<file path="config.mk">
export PLATFORM = asap7
export DESIGN_NAME = mem_bus_interface
export DESIGN_NICKNAME = d
export VERILOG_FILES = /design/src/rtl/mem_bus_interface.sv
export SDC_FILE = /design/constraint.sdc
export NUM_CORES = 1
export LEC_CHECK = 0
export BUFFER_PORTS_ARGS = -buffer_cell BUFx2_ASAP7_75t_R
export CORE_MARGIN = 1
export CORE_UTILIZATION = 50
export CORNER = BC
export DETAILED_ROUTE_END_ITERATION = 16
export PLACE_DENSITY = 0.82
export SLEW_MARGIN = 20
export SYNTH_ARGS = -nofsm -noshare
export SYNTH_HDL_FRONTEND = slang
export SYNTH_SLANG_ARGS = --single-unit
export TNS_END_PERCENT = 5
</file>
<file path="constraint.sdc">
# times in ps, capacitances in fF
create_clock -name clk -period 220 [get_ports clk]
set_clock_uncertainty 5 [all_clocks]
set_input_delay 44 -clock clk [delete_from_list [all_inputs] [get_ports clk]]
set_output_delay 44 -clock clk [all_outputs]
set_load 0.5 [all_outputs]
</file>
<file path="src/rtl/mem_bus_interface.sv">
// Memory-access sequencer: turns controller rd/wr strobes into a 4-phase req/ack handshake.
// Optional abort-on-timeout logic is compiled in with `define BUS_TIMEOUT_EN.
module mem_bus_interface #(
    parameter int ADDR_W  = 12,
    parameter int DATA_W  = 16,
    parameter int TIMEOUT = 15
) (
    input  logic              clk,
    input  logic              rst_n,
    input  logic              rd,
    input  logic              wr,
    input  logic [ADDR_W-1:0] addr,
    input  logic [DATA_W-1:0] wdata,
    output logic [DATA_W-1:0] rdata,
    output logic              rdata_valid,
    output logic              wait_,
    output logic              mem_req,
    output logic              mem_we,
    output logic [ADDR_W-1:0] mem_addr,
    output logic [DATA_W-1:0] mem_wdata,
    input  logic [DATA_W-1:0] mem_rdata,
    input  logic              mem_ack,
    output logic              bus_err
);

    typedef enum logic [1:0] {
        ST_IDLE    = 2'd0,
        ST_REQ     = 2'd1,
        ST_RELEASE = 2'd2
    } state_t;

    state_t            r_state;
    logic              r_mem_req;
    logic              r_mem_we;
    logic [ADDR_W-1:0] r_mem_addr;
    logic [DATA_W-1:0] r_mem_wdata;
    logic [DATA_W-1:0] r_rdata;
    logic              r_rdata_valid;
    logic              w_strobe;

`ifdef BUS_TIMEOUT_EN
    localparam int CNT_W = (TIMEOUT > 1) ? $clog2(TIMEOUT) : 1;
    localparam logic [CNT_W-1:0] CNT_LAST = CNT_W'(TIMEOUT - 1);

    logic [CNT_W-1:0] r_cnt;
    logic             r_bus_err;
`endif

    assign w_strobe = rd | wr;

    // Combinational so the controller can branch on wait_ in the very cycle it strobes.
    assign wait_ = (r_state != ST_IDLE) | w_strobe;

    always_ff @(posedge clk or negedge rst_n) begin
        if (!rst_n) begin
            r_state       <= ST_IDLE;
            r_mem_req     <= 1'b0;
            r_mem_we      <= 1'b0;
            r_mem_addr    <= '0;
            r_mem_wdata   <= '0;
            r_rdata       <= '0;
            r_rdata_valid <= 1'b0;
`ifdef BUS_TIMEOUT_EN
            r_cnt         <= '0;
            r_bus_err     <= 1'b0;
`endif
        end else begin
            // NOTE: non-blocking everywhere here; the default below is overridden later in the same block.
            r_rdata_valid <= 1'b0;
            case (r_state)
                ST_IDLE: begin
                    if (w_strobe) begin
                        r_mem_addr  <= addr;
                        r_mem_wdata <= wdata;
                        r_mem_we    <= wr;
                        r_mem_req   <= 1'b1;
                        r_state     <= ST_REQ;
`ifdef BUS_TIMEOUT_EN
                        r_cnt       <= '0;
`endif
                    end
                end
                ST_REQ: begin
                    if (mem_ack) begin
                        if (!r_mem_we) begin
                            r_rdata       <= mem_rdata;
                            r_rdata_valid <= 1'b1;
                        end
                        r_mem_req <= 1'b0;
                        r_state   <= ST_RELEASE;
`ifdef BUS_TIMEOUT_EN
                        r_cnt     <= '0;
                    end else if (r_cnt == CNT_LAST) begin
                        if (!r_mem_we) begin
                            r_rdata       <= '1;
                            r_rdata_valid <= 1'b1;
                        end
                        r_mem_req <= 1'b0;
                        r_bus_err <= 1'b1;
                        r_state   <= ST_IDLE;
                    end else begin
                        r_cnt <= r_cnt + 1'b1;
`endif
                    end
                end
                ST_RELEASE: begin
                    if (!mem_ack) begin
                        r_state <= ST_IDLE;
`ifdef BUS_TIMEOUT_EN
                    end else if (r_cnt == CNT_LAST) begin
                        r_bus_err <= 1'b1;
                        r_state   <= ST_IDLE;
                    end else begin
                        r_cnt <= r_cnt + 1'b1;
`endif
                    end
                end
                default: begin
                    r_mem_req <= 1'b0;
                    r_state   <= ST_IDLE;
                end
            endcase
        end
    end

    assign mem_req     = r_mem_req;
    assign mem_we      = r_mem_we;
    assign mem_addr    = r_mem_addr;
    assign mem_wdata   = r_mem_wdata;
    assign rdata       = r_rdata;
    assign rdata_valid = r_rdata_valid;

`ifdef BUS_TIMEOUT_EN
    assign bus_err = r_bus_err;
`else
    assign bus_err = 1'b0;
`endif

endmodule

</file>
Word level (Yosys, flattened, before mapping) --
Index checks and enable logic that the tools add are counted.
Word-level totals: register bits after elaboration 49, input port bits 49, output and inout port bits 49
Operators by class: equality and inequality tests 5, multiplexer cells 10, bitwise gates (word level) 4, reductions and logical operators 6
Operators with widths (count):
- AND reduction 3 bit | 3
- 2-to-1 mux 2 bit | 3
- != test 2 bit (second input constant) | 3
- case mux 2 bit (3 select lines) | 1
- 2-to-1 mux 1 bit | 5
- case mux 1 bit (3 select lines) | 1
- == test 2 x 1 -> 1 bit (second input constant) | 1
- == test 2 bit (second input constant) | 1
- zero test 2 bit | 1
- NOT 1 bit | 2
- bitwise OR 1 bit | 2
- AND reduction 2 bit | 1
- nonzero test 2 bit | 1

Depth between registers and ports, before layout --
Gate-level depths: netlist of the first run.
depth after elaboration 3, depth in mapped cells 5

Worst setup path after synthesis of the first run --
OpenSTA, ideal clock, no wires.
path kind register -> output, start point register r_state[0], end point output port wait_, data arrival time 125.2 ps, required time 171.0 ps, slack 45.8 ps, stages on the path, launching flop included 4, path through DFFASRHQNx1 > INVx1 > BUFx3 > OR4x1
Between the ends: longest elaborated chain between the ends 2
RTL lines:
- from (decl) | line 32 | state_t r_state;
- from (signal assigned) | line 56 | r_state <= ST_IDLE;
- from (signal assigned) | line 77 | r_state <= ST_REQ;
- from (signal assigned) | line 90 | r_state <= ST_RELEASE;
- nonzero test 2 bit | line 52 | assign wait_ = (r_state != ST_IDLE) | w_strobe;
- bitwise OR 1 bit | line 52
- to (decl) | line 16 | output logic wait_,
No other way between the ends.

Worst setup path in the final report of the first run --
start point register r_state[1], end point output port wait_
Same word-level chain as after synthesis.

==> results of run 1 <==
## Yosys cell counts (all sizes together)
cell type	count	area [µm²]
INV	53	2.35
DFFASRHQN	49	18.6
AO21	45	3.94
NOR2	27	2.36
AND5	16	1.87
BUF	13	1.44
OA211	2	0.233
OR4	2	0.219
AND2	1	0.0875
AND3	1	0.0875
AO32	1	0.117
NAND2	1	0.0875
OA21	1	0.102
OR3	1	0.0875
TIEHI	1	0.0437
TIELO	1	0.0437
XOR2	1	0.160
## sequential cells by signal, summed over array words and instances (netlist names)
register and flops:
rdata 16, rdata_valid 1, mem_wdata 16, mem_addr 12, r_state 2, mem_req 1
mem_we 1
## per-layer routing
| layer | global-route usage | vias up | routed length [µm] |
|---|---|---|---|
| M1 | - | 921 | - |
| M2 | 0.169 | 1219 | 222 |
| M3 | 0.149 | 182 | 280 |
| M4 | 0.0472 | 50 | 97 |
| M5 | 0.0347 | 0 | 42 |
| M6 | 0 | 0 | 0 |
| M7 | 0 | - | 0 |
## cell type report
type | count | area (µm²) | area share
Sequential cell | 49 | 18.6 | 0.439
Tie cell | 50 | 2.19 | 0.0517
Inverter | 53 | 2.35 | 0.0554
Multi-Input combinational cell | 99 | 9.35 | 0.221
Clock buffer | 7 | 0.612 | 0.0145
Tap cell | 58 | 1.69 | 0.0399
Timing Repair Buffer | 101 | 7.58 | 0.179
## path summary, 6_finish.rpt
| path | slack [ps] | end | cells after the start | start |
|---|---|---|---|---|
| min | 2 | mem_addr[2] | 1 | rst_n |
| min reg2reg | 44 | rdata[14] | 2 | rdata[14] |
| max in group asynchronous | 150 | mem_req | 2 | rst_n |
| max reg2reg | 18 | mem_wdata[12] | 4 | r_state[0] |
| max | 6 | wait_ | 4 | r_state[1] |
| min in group clk | 8 | mem_wdata[0] | 2 | wdata[0] |
## where the power goes
group	total (W)	internal, W	leakage [nW]	switching, W
registers	0.000660	0.000560	5.60	0.0000997
logic	0.000739	0.000392	11.1	0.000347
clock network	0.000156	0.0000572	0.413	0.0000987
total	0.00155	0.00101	17.1	0.000545
## repair_timing
item,4_1_cts,5_1_grt
hold buffers,0,0
gates resized for setup,0,1
endpoints found under the setup margin,0,1
## cells by family after synthesis
logic type / count (synthesis) / share of synthesized area
AO/OA/AOI/OAI: 49 / 0.138
XOR/XNOR: 1 / 0.00504
buffers and inverters: 66 / 0.119
flip-flops: 49 / 0.584
other: 2 / 0.00275
AND/OR/NAND/NOR: 49 / 0.151
## through the flow
stage               instance area [µm²]  utilization
global route                       42.3        0.681
detailed placement                 41.7        0.671
CTS                                42.3        0.681
finish                             42.3        0.681
global placement                   41.7        0.671
floorplan                          33.9            -
==> results.txt, run 1 <==
----------------------------------------------------
[Critical path]
  Worst Path Arrival ... 165 ps
  CP max stage delay ... 48 ps
  CP required ... 171 ps
  Highest fanout seen on the critical path ... 22
  Series of cell instances along the critical path ... BUFx4f -> INVx1 -> OR4x1 -> BUFx2
  Count of buffering cells on the critical path with inverters included ... 3
  Kind of capture point of the worst setup path ... output port
  Crit path kind ... reg2out
  Worst path top cell family by delay ... buffers and inverters
  Crit start category ... register
  Crit-path slowest cell ... DFFASRHQNx1_ASAP7_75t_R

[Clocking]
  Setup repair bufs after CTS ... 0
  Clock-pin slew of the registers on the worst-case setup and hold paths ... 30 ps
  TritonCTS clock tree ... done
  Total CTS buffers ... 5
  TritonCTS sink count ... 49
  CTS root buffer ... BUFx2_ASAP7_75t_R
  Max H-tree Level ... 2
  Clock latency of the later-clocked register in the worst-skew pair ... 41 ps
  Number of buffers on the longest clock path ... 2

[Logic synthesis]
  Synthesized area per cell ... 0.147 µm²
  Synth warn ... 1
  Post-synthesis sequential area ratio ... 0.584
  Synthesized area ... 31.8 µm²
  Number of instances in the synthesized netlist ... 216
  Distinct cell type count after synthesis ... 23
  Number of synthesized register bits ... 49

[Die]
  Starting Density ... 0.512
  Number of placement rows ... 29
  Top-level port count ... 98
  Overall die area ... 99.5 µm²
  Die Wd ... 9.97 µm
  Floorplan Core Area ... 62.2 µm²
  Height of the die ... 9.97 µm

[STA]
  Normalized max-slew margin ... 0.655
  Setup_tns ... 0 ps
  Minimum clock period ... 214 ps
  Slew at the pin closest to its max-slew limit ... 110 ps
  Count of final max-slew check failures ... 0
  Period Utilization, post-route ... 0.972
  Maximum frequency from static timing analysis ... 4680 MHz
  Setup repair after global routing missed its margin ... false
  Setup violation total in the final timing report ... 0
  Final hold violations ... 0
  Hold Slack ... 2.29 ps
  Worst setup margin ... 6.23 ps

[Final layout]
  Count of placed standard cells in the final layout, fillers left out ... 417
  Top library cells by usage in the layout, fill and taps aside ... BUFx2_ASAP7_75t_R (102), INVx1_ASAP7_75t_R (52), DFFASRHQNx1_ASAP7_75t_R (49), TIEHIx1_ASAP7_75t_R (49), AO21x1_ASAP7_75t_R (45)
  Share of cells above drive strength 1 ... 0.320
  Antenna diode instance count ... 0
  Filler cell count ... 344
  Area delta synth->final ... 33.1%
  Most common cell after layout, fill and taps aside ... BUFx2_ASAP7_75t_R
  Layout net count ... 408

[Global route]
  Maximum number of pins on one net before global-route repair ... 58
  Via count of the first global-routing pass ... 2,408
  Remaining global-route overflow ... 0
  Global-route usage over all layers ... 0.0808
  Wire length of the first global-routing pass ... 1.05 mm

[Power]
  LEAKAGE ... 17.1 nW
  Total design power ... 0.00155 W
  IR Drop Worst-Case VDD ... 9680 µV
  Power density over cell area ... 36,700 mW/mm²

[Route]
  DRC violations left ... 0
  Via count ... 2,372
  Avg Vias per Cell ... 5.69
  Detailed-route wire length ... 642 µm
  First-iteration detailed-routing DRC count ... 61
  Routed wire length per instance ... 1.54 µm
  Number of antenna-violating nets in the routed design ... 0
  Pre-antenna DRT Iters ... 3

[Min path]
  Min-Delay Path Class ... in2async

[Placed design]
  Total of buffers placed on input and output ports ... 96
  Number of instances in the placed design ... 410
  Routability-driven placement congestion ratio ... 0.526
  Detailed Place HPWL ... 486 µm
  Post-placement worst setup slack ... 37.2 ps

[Run]
  Max-capacitance violation count ... 0

[Status]
  Status ... complete, no violations

----------------------------------------------------
No activity file was read; power rests on OpenSTA's default activity.
==> run 2, diff against run 1 <==
HOLD_SLACK_MARGIN = 6.0   (was unset)
==> run 2 against run 1 <==
Worst hold slack better by 5.4 ps. Die area is the same. Power is 0.70% higher. Combinational power rose by 1%. Via count is 4.6% higher. Flip-flop and latch count did not move. Highest routed layer unchanged.
==> results.txt, run 2 (synthesis gave the netlist of run 1 again) <==
----------------------------------------------------
[Power]
  Sequential fraction of design power ... 0.422 (was 0.424)
  Total design power ... 0.00157 W (was 0.00155 W)
  Power density over cell area ... 35,500 mW/mm² (was 36,700 mW/mm²)
  Comb pwr share ... 0.478 (was 0.475)
  Fraction of power spent switching nets ... 0.352 (was 0.351)
  IR Drop Worst-Case VDD ... 9770 µV (was 9680 µV)
  Internal power ... 0.00102 W (was 0.00101 W)
  Net switching power ... 0.000550 W (was 0.000545 W)
  Clock Power Share ... 0.100 (about the same)
  LEAKAGE ... 18.2 nW (was 17.1 nW)

[Route]
  First-iteration detailed-routing DRC count ... 58 (was 61)
  Pre-antenna DRT Iters ... 3 (unchanged)
  Routed wire length per instance ... 1.51 µm (was 1.54 µm)
  DRC violations left ... 0 (unchanged)
  Detailed-route wire length ... 665 µm (was 642 µm)
  Number of antenna-violating nets in the routed design ... 0 (unchanged)
  Via count ... 2,481 (was 2,372)
  Avg Vias per Cell ... 5.63 (was 5.69)

[Clocking]
  CTS root buffer ... BUFx2_ASAP7_75t_R (unchanged)
  TritonCTS clock tree ... done (unchanged)
  TritonCTS sink count ... 49 (unchanged)
  Number of buffers on the longest clock path ... 2 (unchanged)
  Clock latency of the later-clocked register in the worst-skew pair ... 41 ps (about the same)
  Total CTS buffers ... 5 (unchanged)
  Max H-tree Level ... 2 (unchanged)
  Setup repair bufs after CTS ... 0 (unchanged)
  Clock-pin slew of the registers on the worst-case setup and hold paths ... 31 ps (was 30 ps)

[Die]
  Height of the die ... 9.97 µm (unchanged)
  Die Wd ... 9.97 µm (unchanged)
  Floorplan Core Area ... 62.2 µm² (unchanged)
  Overall die area ... 99.5 µm² (unchanged)
  Starting Density ... 0.512 (unchanged)
  Number of placement rows ... 29 (unchanged)
  Top-level port count ... 98 (unchanged)

[Run]
  Max-capacitance violation count ... 0 (unchanged)

[Final layout]
  Top library cells by usage in the layout, fill and taps aside ... BUFx2_ASAP7_75t_R (126), INVx1_ASAP7_75t_R (52), DFFASRHQNx1_ASAP7_75t_R (49), TIEHIx1_ASAP7_75t_R (49), AO21x1_ASAP7_75t_R (45) (was BUFx2_ASAP7_75t_R (102), INVx1_ASAP7_75t_R (52), DFFASRHQNx1_ASAP7_75t_R (49), TIEHIx1_ASAP7_75t_R (49), AO21x1_ASAP7_75t_R (45))
  Area delta synth->final ... 38.7% (was 33.1%)
  Layout net count ... 432 (was 408)
  Filler cell count ... 340 (was 344)
  Antenna diode instance count ... 0 (unchanged)
  Most common cell after layout, fill and taps aside ... BUFx2_ASAP7_75t_R (unchanged)
  Share of cells above drive strength 1 ... 0.363 (was 0.320)

[STA]
  Maximum frequency from static timing analysis ... 4680 MHz (about the same)
  Final hold violations ... 0 (unchanged)
  Normalized max-slew margin ... 0.724 (was 0.655)
  Worst setup margin ... 6.21 ps (was 6.23 ps)
  Setup repair after global routing missed its margin ... false (unchanged)
  Period Utilization, post-route ... 0.972 (about the same)
  Slew at the pin closest to its max-slew limit ... 88.4 ps (was 110 ps)
  Minimum clock period ... 214 ps (about the same)
  Setup violation total in the final timing report ... 0 (unchanged)
  Count of final max-slew check failures ... 0 (unchanged)
  Setup_tns ... 0 ps (unchanged)

[Placed design]
  Post-placement worst setup slack ... 37.2 ps (unchanged)
  Total of buffers placed on input and output ports ... 96 (unchanged)
  Routability-driven placement congestion ratio ... 0.526 (unchanged)
  Detailed Place HPWL ... 486 µm (unchanged)

[Critical path]
  CP required ... 171 ps (about the same)
  Series of cell instances along the critical path ... BUFx4f -> INVx1 -> OR4x1 -> BUFx2 (unchanged)
  Cells on worst reg2reg path ... 4 (unchanged)
  Crit start category ... register (unchanged)
  Count of buffering cells on the critical path with inverters included ... 3 (unchanged)
  Worst Path Arrival ... 165 ps (about the same)
  Crit-path slowest cell ... DFFASRHQNx1_ASAP7_75t_R (unchanged)
  CP max stage delay ... 48 ps (about the same)
  Crit path kind ... reg2out (unchanged)
  Kind of capture point of the worst setup path ... output port (unchanged)
  Worst path top cell family by delay ... buffers and inverters (unchanged)
  Stages on worst setup path ... 4 (unchanged)
  Highest fanout seen on the critical path ... 22 (unchanged)

[Status]
  Status ... complete, no violations (unchanged)

[Global route]
  Maximum number of pins on one net before global-route repair ... 58 (unchanged)
  Via count of the first global-routing pass ... 2,411 (was 2,408)
  Remaining global-route overflow ... 0 (unchanged)
  Wire length of the first global-routing pass ... 1.05 mm (unchanged)
  Global-route usage over all layers ... 0.0808 (unchanged)

[Min path]
  Cell depth of the worst min-delay path ... 2
  Min-Delay Path Class ... in2reg (was in2async)

----------------------------------------------------
run 2: worst paths after layout:
kind                       slack (ps)           end  startpoint
setup / recovery                    6         wait_  r_state[1]
hold / removal                      8   mem_addr[6]     addr[6]
setup reg to reg                   22  mem_wdata[7]  r_state[0]
hold reg to reg                    44     rdata[11]   rdata[11]
max in group asynchronous         138    r_state[1]       rst_n
min in group asynchronous          13   mem_addr[7]       rst_n
run 2: worst reg2reg max path, stage by stage, from the launching register on:
cell,delay [ps]
DFFASRHQNx1_ASAP7_75t_R,63
OA211x2_ASAP7_75t_R,38
BUFx6f_ASAP7_75t_R,24
NAND2x1_ASAP7_75t_R,38
OA21x2_ASAP7_75t_R,18
run 2: power by group through the flow:
stage               combinational [W]  sequential (W)  clock, W
floorplan                    0.000536        0.000666         0
global placement             0.000730        0.000668         0
detailed placement           0.000738        0.000671         0
CTS                          0.000741        0.000661  0.000158
global route                 0.000788        0.000670  0.000167
finish                       0.000749        0.000661  0.000157
run 2: per-layer routing:
| layer | share of wire | track usage | routed length [µm] | vias up |
|---|---|---|---|---|
| M4 | 0.15 | 0.0477 | 100 | 46 |
| M2 | 0.33 | 0.169 | 219 | 1270 |
| M3 | 0.47 | 0.149 | 310 | 196 |
| M1 | - | - | - | 969 |
| M5 | 0.051 | 0.0347 | 34 | 0 |
| M7 | 0 | 0 | 0 | - |
| M6 | 0 | 0 | 0 | 0 |
run 2: cell type report:
type                            instances  area [µm²]  share of cell area
Tie cell                               50        2.19              0.0496
Multi-Input combinational cell         99        9.35               0.212
Inverter                               53        2.35              0.0532
Timing Repair Buffer                  125        9.33               0.212
Sequential cell                        49        18.6               0.421
Tap cell                               58        1.69              0.0384
Clock buffer                            7       0.612              0.0139
run 2: through the flow:
| step | cell area, µm² | cells | utilization | hold WS (ps) |
|---|---|---|---|---|
| 6_report | 44.1 | 441 | 0.709 | 7.73 |
| 5_1_grt | 44.1 | 441 | 0.709 | 5.99 |
| 4_1_cts | 42.4 | 418 | 0.682 | 6.79 |
| 3_5_place_dp | 41.7 | 410 | 0.671 | 42.8 |
| 3_3_place_gp | 41.7 | 410 | 0.671 | 42.8 |
| 2_1_floorplan | 33.9 | 264 | - | 22.1 |
run 2: timing repair:
item | 4_1_cts | 5_1_grt
hold buffers | 1 | 23
endpoints found under the hold margin | 9 | 23
gates resized for setup | 0 | 1
setup endpoints to repair | 0 | 1
==> run 3, diff against run 2 <==
==> constraint.sdc (replaced) <==
# times in ps, capacitances in fF
create_clock -name clk -period 220 [get_ports clk]
set_clock_uncertainty 5 [all_clocks]
set_input_delay 22 -clock clk [delete_from_list [all_inputs] [get_ports clk]]
set_output_delay 22 -clock clk [all_outputs]
set_load 0.5 [all_outputs]
==> run 3 against run 2 <==
Worst hold slack improved by 0.79 ps. Setup slack better by 15 ps. Final area is 8.4% higher. Die area unchanged. Critical endpoint unchanged. Cell count up 12%. Largest power group unchanged. Sequential share of layout area decreased by 3.3 points.
==> results.txt, run 3 (synthesis gave the netlist of run 1 again) <==
----------------------------------------------------
[Status]
  Status ... complete, no violations (unchanged)

[STA]
  Final hold violations ... 0 (unchanged)
  Count of final max-slew check failures ... 0 (unchanged)
  Setup repair after global routing missed its margin ... false (unchanged)
  Slew at the pin closest to its max-slew limit ... 162 ps (was 88.4 ps)
  Period Utilization, post-route ... 0.903 (was 0.972)
  Minimum clock period ... 199 ps (was 214 ps)
  Maximum frequency from static timing analysis ... 5030 MHz (was 4680 MHz)
  Setup violation total in the final timing report ... 0 (unchanged)
  Setup_tns ... 0 ps (unchanged)
  Normalized max-slew margin ... 0.494 (was 0.724)

[Route]
  DRC violations left ... 0 (unchanged)
  Detailed-route wire length ... 745 µm (was 665 µm)
  Number of antenna-violating nets in the routed design ... 0 (unchanged)
  Via count ... 2,771 (was 2,481)
  Wire length on M2 ... 231 µm (was 219 µm)
  M3 wire length ... 373 µm (was 310 µm)
  Avg Vias per Cell ... 5.63 (about the same)
  Routed wire length per instance ... 1.51 µm (about the same)
  Pre-antenna DRT Iters ... 4 (was 3)
  Wire length on M4 ... 100 µm (unchanged)
  First-iteration detailed-routing DRC count ... 48 (was 58)

[Critical path]
  Worst Path Arrival ... 172 ps (was 165 ps)
  Crit start category ... register (unchanged)
  Kind of capture point of the worst setup path ... output port (unchanged)
  Worst setup path endpoint ... wait_ (unchanged)
  Reg2reg setup slack ... 35 ps (was 22 ps)
  Cells on worst reg2reg path ... 4 (unchanged)
  Critical R2R Launch ... r_state[1] (was r_state[0])
  CP required ... 193 ps (was 171 ps)
  Crit path kind ... reg2out (unchanged)
  Highest fanout seen on the critical path ... 18 (was 22)
  Terminus of the critical flop-to-flop path ... mem_wdata[7] (unchanged)
  Start point of the critical path ... r_state[0] (was r_state[1])

[Die]
  Height of the die ... 9.97 µm (unchanged)
  Number of placement rows ... 29 (unchanged)
  Overall die area ... 99.5 µm² (unchanged)
  Starting Density ... 0.512 (unchanged)
  Die Wd ... 9.97 µm (unchanged)
  Top-level port count ... 98 (unchanged)
  Floorplan Core Area ... 62.2 µm² (unchanged)

[Placed design]
  Routability-driven placement congestion ratio ... 0.533 (was 0.526)
  Detailed Place HPWL ... 495 µm (was 486 µm)
  Total of buffers placed on input and output ports ... 96 (unchanged)
  Post-place instance area ... 41.7 µm² (unchanged)

[Final layout]
  Antenna diode instance count ... 0 (unchanged)
  Filler cell count ... 300 (was 340)
  Layout net count ... 483 (was 432)
  Top library cells by usage in the layout, fill and taps aside ... BUFx2_ASAP7_75t_R (177), INVx1_ASAP7_75t_R (51), DFFASRHQNx1_ASAP7_75t_R (49), TIEHIx1_ASAP7_75t_R (49), AO21x1_ASAP7_75t_R (45) (was BUFx2_ASAP7_75t_R (126), INVx1_ASAP7_75t_R (52), DFFASRHQNx1_ASAP7_75t_R (49), TIEHIx1_ASAP7_75t_R (49), AO21x1_ASAP7_75t_R (45))
  Most common cell after layout, fill and taps aside ... BUFx2_ASAP7_75t_R (unchanged)
  Area delta synth->final ... 50.3% (was 38.7%)
  Share of cells above drive strength 1 ... 0.440 (was 0.363)
  Post-route standard cell area excluding fillers ... 47.8 µm² (was 44.1 µm²)

[Power]
  Clock Power Share ... 0.097 (was 0.100)
  IR Drop Worst-Case VDD ... 7840 µV (was 9770 µV)
  Fraction of power spent switching nets ... 0.354 (was 0.352)
  Net switching power ... 0.000568 W (was 0.000550 W)
  Internal power ... 0.00103 W (was 0.00102 W)
  Comb pwr share ... 0.493 (was 0.478)
  LEAKAGE ... 20.4 nW (was 18.2 nW)
  Power density over cell area ... 33,500 mW/mm² (was 35,500 mW/mm²)
  Sequential fraction of design power ... 0.410 (was 0.422)

[Global route]
  Wire length of the first global-routing pass ... 1.23 mm (was 1.05 mm)
  Remaining global-route overflow ... 0 (unchanged)
  Maximum number of pins on one net before global-route repair ... 50 (was 58)
  Via count of the first global-routing pass ... 2,767 (was 2,411)
  Global-route usage over all layers ... 0.0956 (was 0.0808)

[Clocking]
  Number of buffers on the longest clock path ... 2 (unchanged)
  CTS root buffer ... BUFx2_ASAP7_75t_R (unchanged)
  Setup repair bufs after CTS ... 0 (unchanged)
  Max H-tree Level ... 2 (unchanged)
  Clock latency of the later-clocked register in the worst-skew pair ... 41 ps (about the same)
  TritonCTS clock tree ... done (unchanged)
  Total CTS buffers ... 5 (unchanged)
  TritonCTS sink count ... 49 (unchanged)
  Clock-pin slew of the registers on the worst-case setup and hold paths ... 30 ps (was 31 ps)

[Min path]
  Min-Delay Path Class ... in2reg (unchanged)

[Run]
  Max-capacitance violation count ... 0 (unchanged)

----------------------------------------------------
run 3: worst min path at each step:
stage	slack, ps	end	startpoint	cells past startpoint
after floorplan	0.1	mem_addr[0]	rst_n	0
after global placement	32	mem_wdata[1]	wdata[1]	2
after detailed placement	32	mem_wdata[9]	wdata[9]	2
after CTS	6	mem_wdata[7]	wdata[7]	5
after global routing	7	mem_wdata[7]	wdata[7]	5
final	9	mem_wdata[7]	wdata[7]	5
run 3: power groups by stage:
stage	sequential, W	combinational (W)	clock, W
after floorplan	0.000666	0.000536	0
after global placement	0.000663	0.000743	0
after detailed placement	0.000667	0.000754	0
after CTS	0.000656	0.000787	0.000158
after global routing	0.000666	0.000831	0.000165
final	0.000657	0.000789	0.000156
run 3: layout make-up:
| cell class | instances | area (µm²) | area share |
|---|---|---|---|
| Inverter | 53 | 2.36 | 0.0494 |
| Sequential cell | 49 | 18.6 | 0.389 |
| Timing Repair Buffer | 176 | 13.0 | 0.272 |
| Tie cell | 50 | 2.19 | 0.0458 |
| Tap cell | 58 | 1.69 | 0.0354 |
| Clock buffer | 7 | 0.612 | 0.0128 |
| Multi-Input combinational cell | 99 | 9.35 | 0.196 |
run 3: what timing repair did:
action,4_1_cts,5_1_grt
gates resized for setup,1,0
endpoints found under the hold margin,50,0
hold buffers,75,0
endpoints found under the setup margin,1,0
run 3: stage by stage:
stage               hold WS [ps]   util  total power, W  setup WS, ps  std cells
global route                7.09  0.769         0.00166          12.5        492
floorplan                 0.0965      -         0.00120          51.3        264
detailed placement          31.8  0.671         0.00142          45.1        410
CTS                         6.47  0.769         0.00160          20.2        492
global placement            31.8  0.671         0.00141          49.7        410
finish                      8.52  0.769         0.00160          21.3        492
run 3: routing by layer:
metal / GRT usage / share of wire / vias to the layer above
M7: 0 / 0 / -
M6: 0 / 0 / 0
M5: 0.0334 / 0.052 / 0
M4: 0.0460 / 0.13 / 49
M3: 0.200 / 0.50 / 216
M2: 0.188 / 0.31 / 1435
M1: - / - / 1071
run 3: worst max-delay path, stage by stage, from the launching register on:
cell                     delay, ps
DFFASRHQNx1_ASAP7_75t_R         46
BUFx3_ASAP7_75t_R               20
INVx2_ASAP7_75t_R               20
OR4x1_ASAP7_75t_R               30
BUFx2_ASAP7_75t_R               15
